## src/rtl/pll_lock_supervisor.sv

```systemverilog
// pll_lock_supervisor
// Supervises NUM_PLL PLLs from the free-running reference clock: pulses each
// PLL reset, synchronises and qualifies LOCK, holds the downstream domain in
// reset until lock has been stable, and re-locks on loss or timeout.
// Sticky loss/timeout flags and saturating re-lock counters feed status.
module pll_lock_supervisor #(
    parameter int NUM_PLL             = 2,
    parameter int SYNC_STAGES         = 2,
    parameter int PLL_RST_CYCLES      = 16,
    parameter int LOCK_STABLE_CYCLES  = 1024,
    parameter int LOCK_TIMEOUT_CYCLES = 65536,
    parameter int CNT_W               = 8
) (
    input  logic                     CLKI,
    input  logic                     RST,
    input  logic [NUM_PLL-1:0]       LOCK_IN,
    input  logic [NUM_PLL-1:0]       FORCE_RELOCK,
    input  logic                     CLR_STICKY,
    output logic [NUM_PLL-1:0]       PLL_RST,
    output logic [NUM_PLL-1:0]       DOMAIN_RST,
    output logic                     ALL_READY,
    output logic [NUM_PLL-1:0]       LOCK_LOST,
    output logic [NUM_PLL-1:0]       TIMEOUT_ERR,
    output logic [NUM_PLL*CNT_W-1:0] RELOCK_CNT
);

    // One counter per channel serves all three timed phases, so it is sized
    // for the longest of them.
    localparam int MAX_AB  = (PLL_RST_CYCLES > LOCK_STABLE_CYCLES) ? PLL_RST_CYCLES : LOCK_STABLE_CYCLES;
    localparam int MAX_CYC = (MAX_AB > LOCK_TIMEOUT_CYCLES) ? MAX_AB : LOCK_TIMEOUT_CYCLES;
    localparam int TW      = (MAX_CYC > 1) ? $clog2(MAX_CYC) : 1;

    localparam logic [TW-1:0]    RST_LAST = TW'(PLL_RST_CYCLES - 1);
    localparam logic [TW-1:0]    STB_LAST = TW'(LOCK_STABLE_CYCLES - 1);
    localparam logic [TW-1:0]    TMO_LAST = TW'(LOCK_TIMEOUT_CYCLES - 1);
    localparam logic [CNT_W-1:0] CNT_MAX  = '1;

    typedef enum logic [1:0] {
        S_PLLRST = 2'd0,
        S_WAIT   = 2'd1,
        S_STABLE = 2'd2,
        S_RUN    = 2'd3
    } state_t;

    logic [NUM_PLL-1:0] r_sync [SYNC_STAGES];
    logic [NUM_PLL-1:0] w_lock_s;

    state_t             r_state     [NUM_PLL];
    state_t             w_state_nxt [NUM_PLL];
    logic [TW-1:0]      r_cnt       [NUM_PLL];
    logic [TW-1:0]      w_cnt_nxt   [NUM_PLL];
    logic [NUM_PLL-1:0] w_loss;
    logic [NUM_PLL-1:0] w_tmo;
    logic [NUM_PLL-1:0] w_pll_rst_nxt;
    logic [NUM_PLL-1:0] w_dom_rst_nxt;

    logic [NUM_PLL-1:0] r_pll_rst;
    logic [NUM_PLL-1:0] r_dom_rst;
    logic               r_all_ready;
    logic [NUM_PLL-1:0] r_lock_lost;
    logic [NUM_PLL-1:0] r_timeout_err;
    logic [CNT_W-1:0]   r_relock [NUM_PLL];

    // LOCK synchroniser chain; only its last stage is seen by the FSMs.
    always_ff @(posedge CLKI) begin
        if (RST) begin
            for (int k = 0; k < SYNC_STAGES; k++) r_sync[k] <= '0;
        end else begin
            r_sync[0] <= LOCK_IN;
            for (int k = 1; k < SYNC_STAGES; k++) r_sync[k] <= r_sync[k-1];
        end
    end

    assign w_lock_s = r_sync[SYNC_STAGES-1];

    // Per-channel state and phase counter registers.
    always_ff @(posedge CLKI) begin
        if (RST) begin
            for (int i = 0; i < NUM_PLL; i++) begin
                r_state[i] <= S_PLLRST;
                r_cnt[i]   <= '0;
            end
        end else begin
            for (int i = 0; i < NUM_PLL; i++) begin
                r_state[i] <= w_state_nxt[i];
                r_cnt[i]   <= w_cnt_nxt[i];
            end
        end
    end

    // Next-state logic; loss/timeout events are flagged even if a forced
    // re-lock lands on the same cycle.
    always_comb begin
        for (int i = 0; i < NUM_PLL; i++) begin
            w_state_nxt[i] = r_state[i];
            w_cnt_nxt[i]   = r_cnt[i];
            w_loss[i]      = 1'b0;
            w_tmo[i]       = 1'b0;
            case (r_state[i])
                S_PLLRST: begin
                    if (r_cnt[i] == RST_LAST) begin
                        w_state_nxt[i] = S_WAIT;
                        w_cnt_nxt[i]   = '0;
                    end else begin
                        w_cnt_nxt[i] = r_cnt[i] + TW'(1);
                    end
                end
                S_WAIT: begin
                    if (w_lock_s[i]) begin
                        w_state_nxt[i] = S_STABLE;
                        w_cnt_nxt[i]   = '0;
                    end else if (r_cnt[i] == TMO_LAST) begin
                        w_state_nxt[i] = S_PLLRST;
                        w_cnt_nxt[i]   = '0;
                        w_tmo[i]       = 1'b1;
                    end else begin
                        w_cnt_nxt[i] = r_cnt[i] + TW'(1);
                    end
                end
                S_STABLE: begin
                    if (!w_lock_s[i]) begin
                        w_state_nxt[i] = S_WAIT;
                        w_cnt_nxt[i]   = '0;
                    end else if (r_cnt[i] == STB_LAST) begin
                        w_state_nxt[i] = S_RUN;
                        w_cnt_nxt[i]   = '0;
                    end else begin
                        w_cnt_nxt[i] = r_cnt[i] + TW'(1);
                    end
                end
                S_RUN: begin
                    if (!w_lock_s[i]) begin
                        w_state_nxt[i] = S_PLLRST;
                        w_cnt_nxt[i]   = '0;
                        w_loss[i]      = 1'b1;
                    end
                end
                default: begin
                    w_state_nxt[i] = S_PLLRST;
                    w_cnt_nxt[i]   = '0;
                end
            endcase
            if (FORCE_RELOCK[i]) begin
                w_state_nxt[i] = S_PLLRST;
                w_cnt_nxt[i]   = '0;
            end
        end
    end

    // Output decode from the next state so the registered outputs change on
    // the same edge as the state.
    always_comb begin
        w_pll_rst_nxt = '0;
        w_dom_rst_nxt = '0;
        for (int i = 0; i < NUM_PLL; i++) begin
            w_pll_rst_nxt[i] = (w_state_nxt[i] == S_PLLRST);
            w_dom_rst_nxt[i] = (w_state_nxt[i] != S_RUN);
        end
    end

    // Registered outputs, sticky flags (set beats clear) and saturating counts.
    always_ff @(posedge CLKI) begin
        if (RST) begin
            r_pll_rst     <= '1;
            r_dom_rst     <= '1;
            r_all_ready   <= 1'b0;
            r_lock_lost   <= '0;
            r_timeout_err <= '0;
            for (int i = 0; i < NUM_PLL; i++) r_relock[i] <= '0;
        end else begin
            r_pll_rst   <= w_pll_rst_nxt;
            r_dom_rst   <= w_dom_rst_nxt;
            r_all_ready <= ~|r_dom_rst;
            for (int i = 0; i < NUM_PLL; i++) begin
                r_lock_lost[i]   <= w_loss[i] | (r_lock_lost[i] & ~CLR_STICKY);
                r_timeout_err[i] <= w_tmo[i] | (r_timeout_err[i] & ~CLR_STICKY);
                if ((w_loss[i] | w_tmo[i]) && (r_relock[i] != CNT_MAX)) begin
                    r_relock[i] <= r_relock[i] + CNT_W'(1);
                end
            end
        end
    end

    // Pack the per-channel counters onto the flat status bus.
    always_comb begin
        RELOCK_CNT = '0;
        for (int i = 0; i < NUM_PLL; i++) RELOCK_CNT[i*CNT_W +: CNT_W] = r_relock[i];
    end

    assign PLL_RST     = r_pll_rst;
    assign DOMAIN_RST  = r_dom_rst;
    assign ALL_READY   = r_all_ready;
    assign LOCK_LOST   = r_lock_lost;
    assign TIMEOUT_ERR = r_timeout_err;

endmodule
```

## config.mk

```make
export PLATFORM = asap7
export DESIGN_NAME = pll_lock_supervisor
export DESIGN_NICKNAME = d
export VERILOG_FILES = /design/src/rtl/pll_lock_supervisor.sv
export SDC_FILE = /design/constraint.sdc
export NUM_CORES = 1
export LEC_CHECK = 0
export BUFFER_PORTS_ARGS = -buffer_cell BUFx2_ASAP7_75t_R
export CAP_MARGIN = 20
export CORE_UTILIZATION = 59
export CORNER = BC
export CTS_CLUSTER_DIAMETER = 5
export DETAILED_ROUTE_END_ITERATION = 10
export GPL_ROUTABILITY_DRIVEN = 0
export PLACE_DENSITY = 0.91
export REMOVE_ABC_BUFFERS = 1
export SYNTH_ARGS = -nofsm -noshare
export SYNTH_HDL_FRONTEND = slang
export SYNTH_SLANG_ARGS = --single-unit
export TNS_END_PERCENT = 20
```

## constraint.sdc

```tcl
# times in ps, capacitances in fF
create_clock -name CLKI -period 319 [get_ports CLKI]
set_clock_uncertainty 20 [all_clocks]
set_input_delay 15.95 -clock CLKI [delete_from_list [all_inputs] [get_ports CLKI]]
set_output_delay 15.95 -clock CLKI [all_outputs]
set_load 2 [all_outputs]
```

Word-level counts from Yosys, hierarchy flattened
Memories as Yosys holds them, arrays and structs flattened.
Cells that the tools add are included.
- add/subtract/negate cells: 4
- equality and inequality tests: 16
- multiplexer cells: 59
- bitwise operators: 19
- reduce and logical (&&, ||, !) cells: 8
- operator list (cell ; number):
    $mux 16 ; 16
    $pmux 16 s4 ; 2
    $mux 2 ; 18
    $add 16x1->16 const B ; 2
    $eq 16x10->1 const B ; 2
    $eq 16x16->1 const B ; 2
    $eq 16x4->1 const B ; 2
    $mux 1 ; 19
    $add 8x1->8 const B ; 2
    $mux 8 ; 2
    $ne 8x8->1 const B ; 2
    $pmux 2 s4 ; 2
    $or 1x1->1 ; 14
    $eq 2x2->1 const B ; 4
    $logic_not 2->1 ; 4
    $and 1x1->1 ; 4
    $eq 2x1->1 const B ; 2
    $ne 2x2->1 const B ; 2
    $logic_and 1x1->1 ; 2
    $reduce_or 2->1 ; 1
    $logic_not 1->1 ; 1
    $not 1->1 ; 1
- flip-flop bits (word level): 9
- bits in writable memories: 56
- input bits: 7
- output and inout port bits: 25
- logic and storage cells: 115
- memories: 4
- memory list (memory ; depth ; width ; read ports ; clocked after Yosys merged registers in ; wr ports ; line ; text):
    r_cnt ; 2 ; 16 ; 2 ; 0 ; 2 ; 50 ; logic [TW-1:0] r_cnt [NUM_PLL];
    r_relock ; 2 ; 8 ; 2 ; 0 ; 2 ; 62 ; logic [CNT_W-1:0] r_relock [NUM_PLL];
    r_state ; 2 ; 2 ; 2 ; 0 ; 2 ; 48 ; state_t r_state [NUM_PLL];
    r_sync ; 2 ; 2 ; 2 ; 0 ; 2 ; 45 ; logic [NUM_PLL-1:0] r_sync [SYNC_STAGES];

Longest topological paths before layout
Gate-level depths: netlist (run 1).
- depth in word-level cells: 10
- gate-level depth with buffers: 7
- gate-level depth less buffers: 5

Worst setup path after synthesis (run 1)
Ideal clock, no wire load.
- path kind: reg2reg
- from: memory r_cnt[0][16] (netlist bit)
- to: memory r_cnt[0][30] (netlist bit)
- library setup time: 15.2 ps
- arrival time: 205.9 ps
- required time: 283.8 ps
- setup slack: 77.9 ps
- stages on the path, launching flop included: 6
- buffers on the path: 0
- clock period less this slack: 241.1 ps
- path through: DFFHQNx1 OR4x1 OR3x1 OR4x1 XOR2x2 AND3x2
- RTL lines (item ; line):
    start, declared ; 50

==> impl_results.md, run 1 <==
* H-tree depth at 3
* Grt ovf at 0
* Register area share after synthesis at 0.410
* Unrepaired setup endpoints after global routing: false
* Crit-path max FO at 9
* Setup slack, reg-to-reg at 67 ps
* Fillers at 353
* Crit end category: register
* Reg-to-Reg Start: r_state[0][2]
* Max-slew violation count at 0
* Via-per-instance ratio at 7.05
* Yosys cell types at 32
* Hold crit path type: input pin to register
* Rows at 32
* ANT nets after route at 0
* Vias in the first global route at 3,092
* Total CTS buffers at 9
* Iteration-0 DRC Markers at 113
* Yosys warns at 1
* Worst VDD drop at 0.00225 V
* Vias at 3,258
* DIE WIDTH at 10.9 um
* # diodes at 0
* Clock Latency Late Sink at 48 ps
* Multi-input gate area at 24.5 um^2
* Nets at 400
* DRC at 0
* Dpl hpwl at 523 um
* CTS max path bufs at 2
* Total chip power at 0.000501 W
* Register area at 19.0 um^2
* Status: finished clean
* Final WS setup at 67.1 ps
* Total Routed Length at 782 um
* Max Freq at 3970 MHz
* Req. time, crit path at 338 ps
* Synth Cell Area at 46.2 um^2
* Syn avg cell area at 0.135 um^2
* Setup WS pre-CTS at 67.8 ps
* Root Driver: BUFx2
* Ports at 32
* Startpoint Class: register
* Slew @ Worst Pin at 90.3 ps
* Top-area cell type share of the netlist area at 0.410
* Slew margin rel. at 0.718
* Drt wl/cell at 1.69 um
* Synth top area cells: DFFHQNx1, OR4x1, XOR2x2
* Tcrit/Tclk final at 0.790
* Path depth of the worst reg2reg path at 5
* Largest net degree at the start of global routing at 19
* Crit path kind: register to register
* Ys flop type: DFFHQNx1
* Maxcap violations at 0
* Synth area leader: DFFHQNx1
* Setup-failing EPs final at 0
* Tot GR Track Use at 0.0840
* Pleak at 31.8 nW
* Layout area overhead at 12.7%
* Clk slew on worst S/H paths at 29 ps
* Fin. Hold Viols at 0
* CTS tree: built
* Die height at 10.9 um
* Top post-synthesis cells by count: DFFHQNx1, INVx1, OR4x1
* CP Capture Point: r_cnt[0][30]
* Post-CTS setup buffer count at 0
* Post-synth ARST share at 0
* Starting Density at 0.608
* Layout cell share with drive strength beyond 1 at 0.332
* First-pass GRT wire length at 1330 um
* Crit. Startpoint: r_state[0][2]
* CTS sink count at 65
* Setup TNS at 0 ps
* #FFs+latches synth at 65
* PortBufs at 31
* Pwr/cell area at 9620 nW/um^2
* Final min period at 252 ps
* R2R Path End: r_cnt[0][30]
* Drt pass-1 iters at 4
* Die area at 118 um^2
* Core Box Area at 76.0 um^2
* Most common cell in the synthesized netlist: DFFHQNx1
* Syn Inst Count at 342
* CP arrival at 271 ps
-- metal layers --
layer / up-vias / global-route usage / wire length, um
M3: 152 / 0.169 / 395
M1: 1324 / - / -
M4: 34 / 0.0234 / 58
M5: 0 / 0.0358 / 27
M2: 1748 / 0.181 / 300
M7: - / 0 / 0
M6: 0 / 0 / 0
-- per-stage QoR --
stage	instance area (um^2)	util	cells	hold WS (ps)
6_report	52.1	0.685	462	3.81
5_1_grt	52.1	0.685	462	1.34
4_1_cts	52.1	0.685	462	2.49
3_5_place_dp	49.3	0.648	424	9.90
3_3_place_gp	49.3	0.648	424	9.77
2_1_floorplan	45.0	-	327	-9.32
-- placed cells by master (no fill, tap or decap), types with 5 or more instances in the layout --
cell / n
OA211x2: 10
BUFx2: 65
NOR3x1: 5
OAI21x1: 15
AND2x2: 8
NAND2x1: 20
OR2x2: 7
XOR2x2: 13
NOR2x1: 15
OR3x1: 20
OA21x2: 6
OR5x1: 5
AND3x2: 6
AND3x1: 19
AND4x1: 19
INVx1: 34
OR4x1: 22
DFFHQNx1: 65
AO21x1: 14
-- flip-flops by register name (all words and copies together), names as in the netlist --
register / cells
ALL_READY: 1
LOCK_LOST: 2
PLL_RST: 2
TIMEOUT_ERR: 2
r_sync: 4
r_relock: 16
r_cnt: 32
r_state: 4
DOMAIN_RST: 2
-- worst min path at each step --
stage                    startpoint               to  cells after the start
global placement         LOCK_IN[0]     r_sync[0][0]                      2
finish              FORCE_RELOCK[0]     r_cnt[0][14]                      4
floorplan                       RST  r_relock[0][15]                      1
global route             CLR_STICKY     LOCK_LOST[1]                      6
detailed placement       LOCK_IN[0]     r_sync[0][0]                      2
CTS                      CLR_STICKY     LOCK_LOST[1]                      6
-- report_power, final --
group / total [W] / leakage, nW / internal [W] / switching, W
Combinational: 0.0000171 / 20.5 / 0.00000833 / 0.00000878
Sequential: 0.000309 / 10.5 / 0.000306 / 0.00000224
Clock: 0.000175 / 0.783 / 0.0000579 / 0.000117
Total: 0.000501 / 31.8 / 0.000373 / 0.000128
-- worst max-delay path, cell delays in order, from the launching register on --
cell	delay, ps
DFFHQNx1	57
NOR3x1	36
OR3x1	40
OR4x1	39
XOR2x2	29
AND3x2	20
-- layout make-up --
class                      count  share of cell area
timing repair buffer          55              0.0775
sequential                    65               0.364
multi-input combinational    228               0.471
inverter                      34              0.0286
tap                           64              0.0358
clock buffer                  12              0.0168
clock inverter                 4             0.00672
-- timing repair --
item / CTS / global route
endpoints found under the hold margin: 34 / 0
resized for setup: 0 / 0
hold buffers: 22 / 0
-- cells by family (layout without fill, tap and decap cells) --
kind of cell              Yosys count  count (layout)  share of synthesized area
xor gates and xnor gates           14              14                     0.0486
AOI/OAI and AO/OA                  60              60                      0.158
DFF                                65              65                      0.410
and+or+nand+nor                   154             154                      0.324
buffers and inverters              49             105                     0.0596
No activity file was read; power rests on OpenSTA's default activity.
==> run 2: changes to the inputs <==
--- a/config.mk
+++ b/config.mk
@@ -5,9 +5,10 @@
 export SDC_FILE = /design/constraint.sdc
 export NUM_CORES = 1
 export LEC_CHECK = 0
+export ABC_AREA = 1
 export BUFFER_PORTS_ARGS = -buffer_cell BUFx2_ASAP7_75t_R
 export CAP_MARGIN = 20
-export CORE_UTILIZATION = 59
+export CORE_UTILIZATION = 60
 export CORNER = BC
 export CTS_CLUSTER_DIAMETER = 5
 export DETAILED_ROUTE_END_ITERATION = 10
==> constraint.sdc (replaced) <==
# times in ps, capacitances in fF
create_clock -name CLKI -period 260 [get_ports CLKI]
set_clock_uncertainty 20 [all_clocks]
set_input_delay 13 -clock CLKI [delete_from_list [all_inputs] [get_ports CLKI]]
set_output_delay 13 -clock CLKI [all_outputs]
set_load 2 [all_outputs]
==> impl_results.md, run 2 <==
* M4 WL post-DR at 40 um
* First-pass GRT wire length at 1400 um
* Top post-synthesis cells by count: INVx1, DFFHQNx1, NAND2x1
* Clock Latency Late Sink at 46 ps
* Worst VDD drop at 0.00494 V
* CP arrival at 268 ps
* Hold crit path type: input pin to register
* Synth top area cells: DFFHQNx1, NAND2x1, NOR2x1
* Dpl hpwl at 614 um
* Psw at 0.000155 W
* Rows at 34
* Register share of total power at 0.581
* Post-CTS setup buffer count at 0
* Sw frac at 0.238
* Layout area overhead at 13.9%
* Starting Density at 0.626
* Core Box Area at 86.8 um^2
* Max FFs per register at 32
* R2R Path End: r_relock[0][10]
* Hold_buf cts at 26
* Drt pass-1 iters at 3
* CTS tree: built
* Most flops, register: r_cnt
* Grt ovf at 0
* Comb power frac at 0.055
* Register area share after synthesis at 0.349
* Root Driver: BUFx2
* Top sig layer: M5
* PortBufs at 31
* Maxcap violations at 0
* Nets at 506
* #FFs+latches synth at 65
* Multi-input gate area at 31.0 um^2
* Status: finished clean
* Wire length on M3 at 425 um
* Path depth of the worst reg2reg path at 10
* Most common cell in the synthesized netlist: INVx1
* Largest net degree at the start of global routing at 16
* DIE WIDTH at 11.5 um
* # diodes at 0
* CTS max path bufs at 2
* Max-slew violation count at 0
* Syn Inst Count at 428
* Setup slack, reg-to-reg at 16 ps
* Startpoint Class: register
* Synth area leader: DFFHQNx1
* CP Cell Sequence: NOR2x2 -> NAND3x2 -> NOR2x2 -> NAND2x2 -> OAI21x1 -> NAND2x2 -> INVx2 -> NAND2x1 -> OAI21x1 -> BUFx2
* Final instance area at 61.8 um^2
* Slowest CP cell: DFFHQNx1
* H-tree depth at 3
* Clk slew on worst S/H paths at 24 ps
* Vias at 3,378
* Min-delay src: LOCK_IN[0]
* Fillers at 411
* Setup-failing EPs final at 0
* Unrepaired setup endpoints after global routing: false
* Ports at 32
* Iteration-0 DRC Markers at 41
* Synth Cell Area at 54.3 um^2
* Wl on M2 at 300 um
* WHS Endpoint: r_sync[0][0]
* Req. time, crit path at 284 ps
* Via-per-instance ratio at 5.93
* Top-area cell type share of the netlist area at 0.349
* Slew margin rel. at 0.825
* Yosys warns at 1
* Ys flop type: DFFHQNx1
* Crit end category: register
* Crit path kind: register to register
* Reg-to-Reg Start: r_cnt[0][21]
* Clk pwr share at 0.365
* P_int at 0.000497 W
* Vias in the first global route at 3,367
* Largest stage delay on the critical path at 55 ps
* DRC at 0
* Post-synth ARST share at 0
* Biggest regs: r_cnt (32), r_relock (16)
* Slew @ Worst Pin at 55.9 ps
* Tot GR Track Use at 0.0791
* Max Freq at 4110 MHz
* Die height at 11.5 um
* Drt wl/cell at 1.41 um
* ANT nets after route at 0
* Crit-path max FO at 7
* Fin. Hold Viols at 0
* Area after DPL at 58.6 um^2
* Resized Gates After CTS at 0
* Total CTS buffers at 9
* Setup TNS at 0 ps
* Hold path depth at 6
* Pleak at 38.9 nW
* Tcrit/Tclk final at 0.937
* Yosys cell types at 29
* Highest-count cells in the layout ignoring fill and taps: INVx1, BUFx2, DFFHQNx1, NAND2x1, NOR2x1
* Pwr/cell area at 10,500 nW/um^2
* Register area at 19.0 um^2
* Die area at 132 um^2
* Final min period at 244 ps
* Syn avg cell area at 0.127 um^2
* CTS sink count at 65
* Total Routed Length at 802 um
* Layout cell share with drive strength beyond 1 at 0.351
run 2: worst max-delay path: cells and delay by family, from the launching register on:
family	cells	cell delay (ps)
AND/OR/NAND/NOR	6	107
flip-flops	1	55
AO/OA/AOI/OAI	2	24
buffers and inverters	2	34
run 2: layout make-up:
class / count / area share
Multi-Input combinational cell: 283 / 0.502
Clock buffer: 12 / 0.0193
Clock inverter: 2 / 0.00236
Sequential cell: 65 / 0.307
Inverter: 74 / 0.0554
Timing Repair Buffer: 66 / 0.0819
Tap cell: 68 / 0.0321
run 2: metal layers:
layer,track usage,vias to the layer above
M3,0.170,114
M5,0.0312,0
M4,0.0239,38
M1,-,1455
M2,0.159,1771
M7,0,-
M6,0,0
run 2: kinds of logic (layout without fill, tap and decap cells):
logic type | Yosys count | count (layout) | share of synthesized area
xor gates and xnor gates | 20 | 20 | 0.0591
DFF | 65 | 65 | 0.349
buffers and inverters | 80 | 154 | 0.0787
and+or+nand+nor | 191 | 191 | 0.369
AOI/OAI and AO/OA | 72 | 72 | 0.143
run 2: worst max-delay path by stage:
stage | start | endpoint | cells after the start
floorplan | r_state[0][0] | r_cnt[0][14] | 7
global placement | r_cnt[0][0] | r_cnt[0][15] | 9
detailed placement | r_cnt[0][0] | r_cnt[0][15] | 9
CTS | r_cnt[0][21] | r_relock[0][10] | 10
global route | r_cnt[0][21] | r_relock[0][10] | 10
finish | r_cnt[0][21] | r_relock[0][10] | 10
run 2: power by group through the flow:
stage,combinational (W),clock (W),sequential (W)
finish,0.0000357,0.000238,0.000379
CTS,0.0000357,0.000240,0.000379
global placement,0.0000286,0,0.000394
detailed placement,0.0000289,0,0.000394
floorplan,0.0000196,0,0.000394
global route,0.0000374,0.000251,0.000379
run 2: per-stage QoR:
stage          std cells  utilization  hold WS (ps)  setup slack (ps)  power [W]
2_1_floorplan        422            -         -12.3            0.0150   0.000414
3_3_place_gp         530        0.675          6.93              28.6   0.000423
3_5_place_dp         530        0.675          6.98              24.1   0.000423
4_1_cts              570        0.712          2.55              19.3   0.000654
5_1_grt              570        0.712          1.93              11.7   0.000667
6_report             570        0.712          3.70              16.5   0.000652
==> run 3: changes to the inputs <==
==> constraint.sdc (replaced) <==
# times in ps, capacitances in fF
create_clock -name CLKI -period 259 [get_ports CLKI]
set_clock_uncertainty 20 [all_clocks]
set_input_delay 12.95 -clock CLKI [delete_from_list [all_inputs] [get_ports CLKI]]
set_output_delay 12.95 -clock CLKI [all_outputs]
set_load 2 [all_outputs]
==> impl_results.md, run 3 (synthesis results as in run 2) <==
* Dpl hpwl at 608 um
* Slowest CP cell: DFFHQNx1
* Crit path kind: register to register
* Worst VDD drop at 0.00807 V
* Nets at 507
* Max Freq at 4090 MHz
* Crit end category: register
* Grt ovf at 0
* DRC at 0
* P_int at 0.000625 W
* Status: finished clean
* Vias at 3,402
* Total CTS buffers at 9
* Iteration-0 DRC Markers at 24
* Most common cell after layout, fill and taps aside: INVx1
* CTS sink count at 65
* Startpoint Class: register
* Die area at 132 um^2
* Setup slack, reg-to-reg at 15 ps
* First-pass GRT wire length at 1420 um
* Layout area overhead at 16.1%
* Root Driver: BUFx2
* Resized Gates After CTS at 0
* CP arrival at 272 ps
* R2R Path End: r_relock[0][10]
* CP Capture Point: r_relock[0][10]
* DP Cell Count at 531
* Setup TNS at 0 ps
* Post-Layout Cell Count at 573
* Setup WS pre-CTS at 24.1 ps
* Max FFs per register at 32
* Fin. Hold Viols at 0
* CTS tree: built
* Drt wl/cell at 1.41 um
* Biggest regs: r_cnt (32), r_relock (16)
* Largest stage delay on the critical path at 56 ps
* DIE WIDTH at 11.5 um
* Via-per-instance ratio at 5.94
* CP Cell Sequence: NOR2x2 -> NAND3x2 -> NOR2x2 -> NAND2x2 -> OAI21x1 -> NAND2x2 -> INVx2 -> NAND2x1 -> OAI21x1 -> BUFx2
* Ports at 32
* Hold_buf cts at 26
* PortBufs at 31
* Drt pass-1 iters at 2
* Hold crit path type: input pin to register
* Most flops, register: r_cnt
* Highest-count cells in the layout ignoring fill and taps: INVx1, BUFx2, DFFHQNx1, NAND2x1, NOR2x1
* CTS max path bufs at 2
* Clock Latency Late Sink at 47 ps
* Crit. Startpoint: r_cnt[0][21]
* Unrepaired setup endpoints after global routing: false
* Setup-failing EPs final at 0
* Layout cell share with drive strength beyond 1 at 0.354
* Register share of total power at 0.476
* Clk pwr share at 0.479
* Pwr/cell area at 12,700 nW/um^2
* Starting Density at 0.626
* Final min period at 244 ps
* Vias in the first global route at 3,372
* Psw at 0.000173 W
* Maxcap violations at 0
* Core Box Area at 86.8 um^2
* Slew @ Worst Pin at 53.9 ps
* Tot GR Track Use at 0.0794
* Req. time, crit path at 286 ps
* Crit-path max FO at 7
* Pleak at 40.3 nW
* Total Routed Length at 807 um
* Path depth of the worst reg2reg path at 10
* Clk slew on worst S/H paths at 27 ps
* H-tree depth at 3
* Rows at 34
* Reg-to-Reg Start: r_cnt[0][21]
* Die height at 11.5 um
* # diodes at 0
* Post-CTS setup buffer count at 0
* ANT nets after route at 0
* Sw frac at 0.217
* Slew margin rel. at 0.832
* Final WS setup at 14.6 ps
* Tcrit/Tclk final at 0.944
* Final design utilization at 0.726
* Comb power frac at 0.045
* Largest net degree at the start of global routing at 16
* Max-slew violation count at 0
* Fillers at 382
-- run 3: power by group through the flow --
stage                     logic (W)  clock network (W)  registers, W
after floorplan           0.0000197                  0      0.000395
after global placement    0.0000287                  0      0.000396
after detailed placement  0.0000290                  0      0.000396
after CTS                 0.0000358           0.000384      0.000380
after global routing      0.0000373           0.000396      0.000381
final                     0.0000357           0.000382      0.000380
-- run 3: worst max-delay path: cells and delay by family (launching register included) --
| kind | cells | cell delay (ps) |
|---|---|---|
| AO/OA/AOI/OAI | 2 | 24 |
| AND/OR/NAND/NOR | 6 | 108 |
| buffers and inverters | 2 | 34 |
| flip-flops | 1 | 56 |
-- run 3: final cells by class --
type | count | area [um^2] | share of cell area
Inverter | 74 | 3.43 | 0.0544
Tap cell | 68 | 1.98 | 0.0315
Clock buffer | 14 | 2.23 | 0.0354
Sequential cell | 65 | 19.0 | 0.301
Clock inverter | 2 | 0.204 | 0.00324
Timing Repair Buffer | 67 | 5.15 | 0.0817
Multi-Input combinational cell | 283 | 31.0 | 0.493
-- run 3: worst min-delay path by stage --
stage / startpoint / endpoint / slack, ps / cells after the start
detailed placement: LOCK_IN[0] / r_sync[0][0] / 7 / 2
global placement: LOCK_IN[0] / r_sync[0][0] / 7 / 2
finish: LOCK_IN[0] / r_sync[0][0] / 3 / 6
floorplan: RST / r_relock[0][11] / -12 / 1
global route: LOCK_IN[0] / r_sync[0][0] / 0.2 / 6
CTS: LOCK_IN[0] / r_sync[0][0] / 1 / 6
-- run 3: through the flow --
stage	hold slack (ps)	total power [W]	instance area [um^2]
floorplan	-12.3	0.000415	53.4
global placement	6.86	0.000424	58.7
detailed placement	7.07	0.000425	58.7
CTS	1.29	0.000800	63.0
global route	0.239	0.000814	63.0
finish	3.12	0.000798	63.0
-- run 3: routing by layer --
layer  routed length [um]  vias to the layer above  share of wire  GRT usage
M1                      -                     1459              -          -
M6                      0                        0              0          0
M5                     30                        0          0.037     0.0278
M7                      0                        -              0          0
M4                     45                       35          0.056     0.0242
M2                    299                     1794           0.37      0.164
M3                    431                      114           0.53      0.170
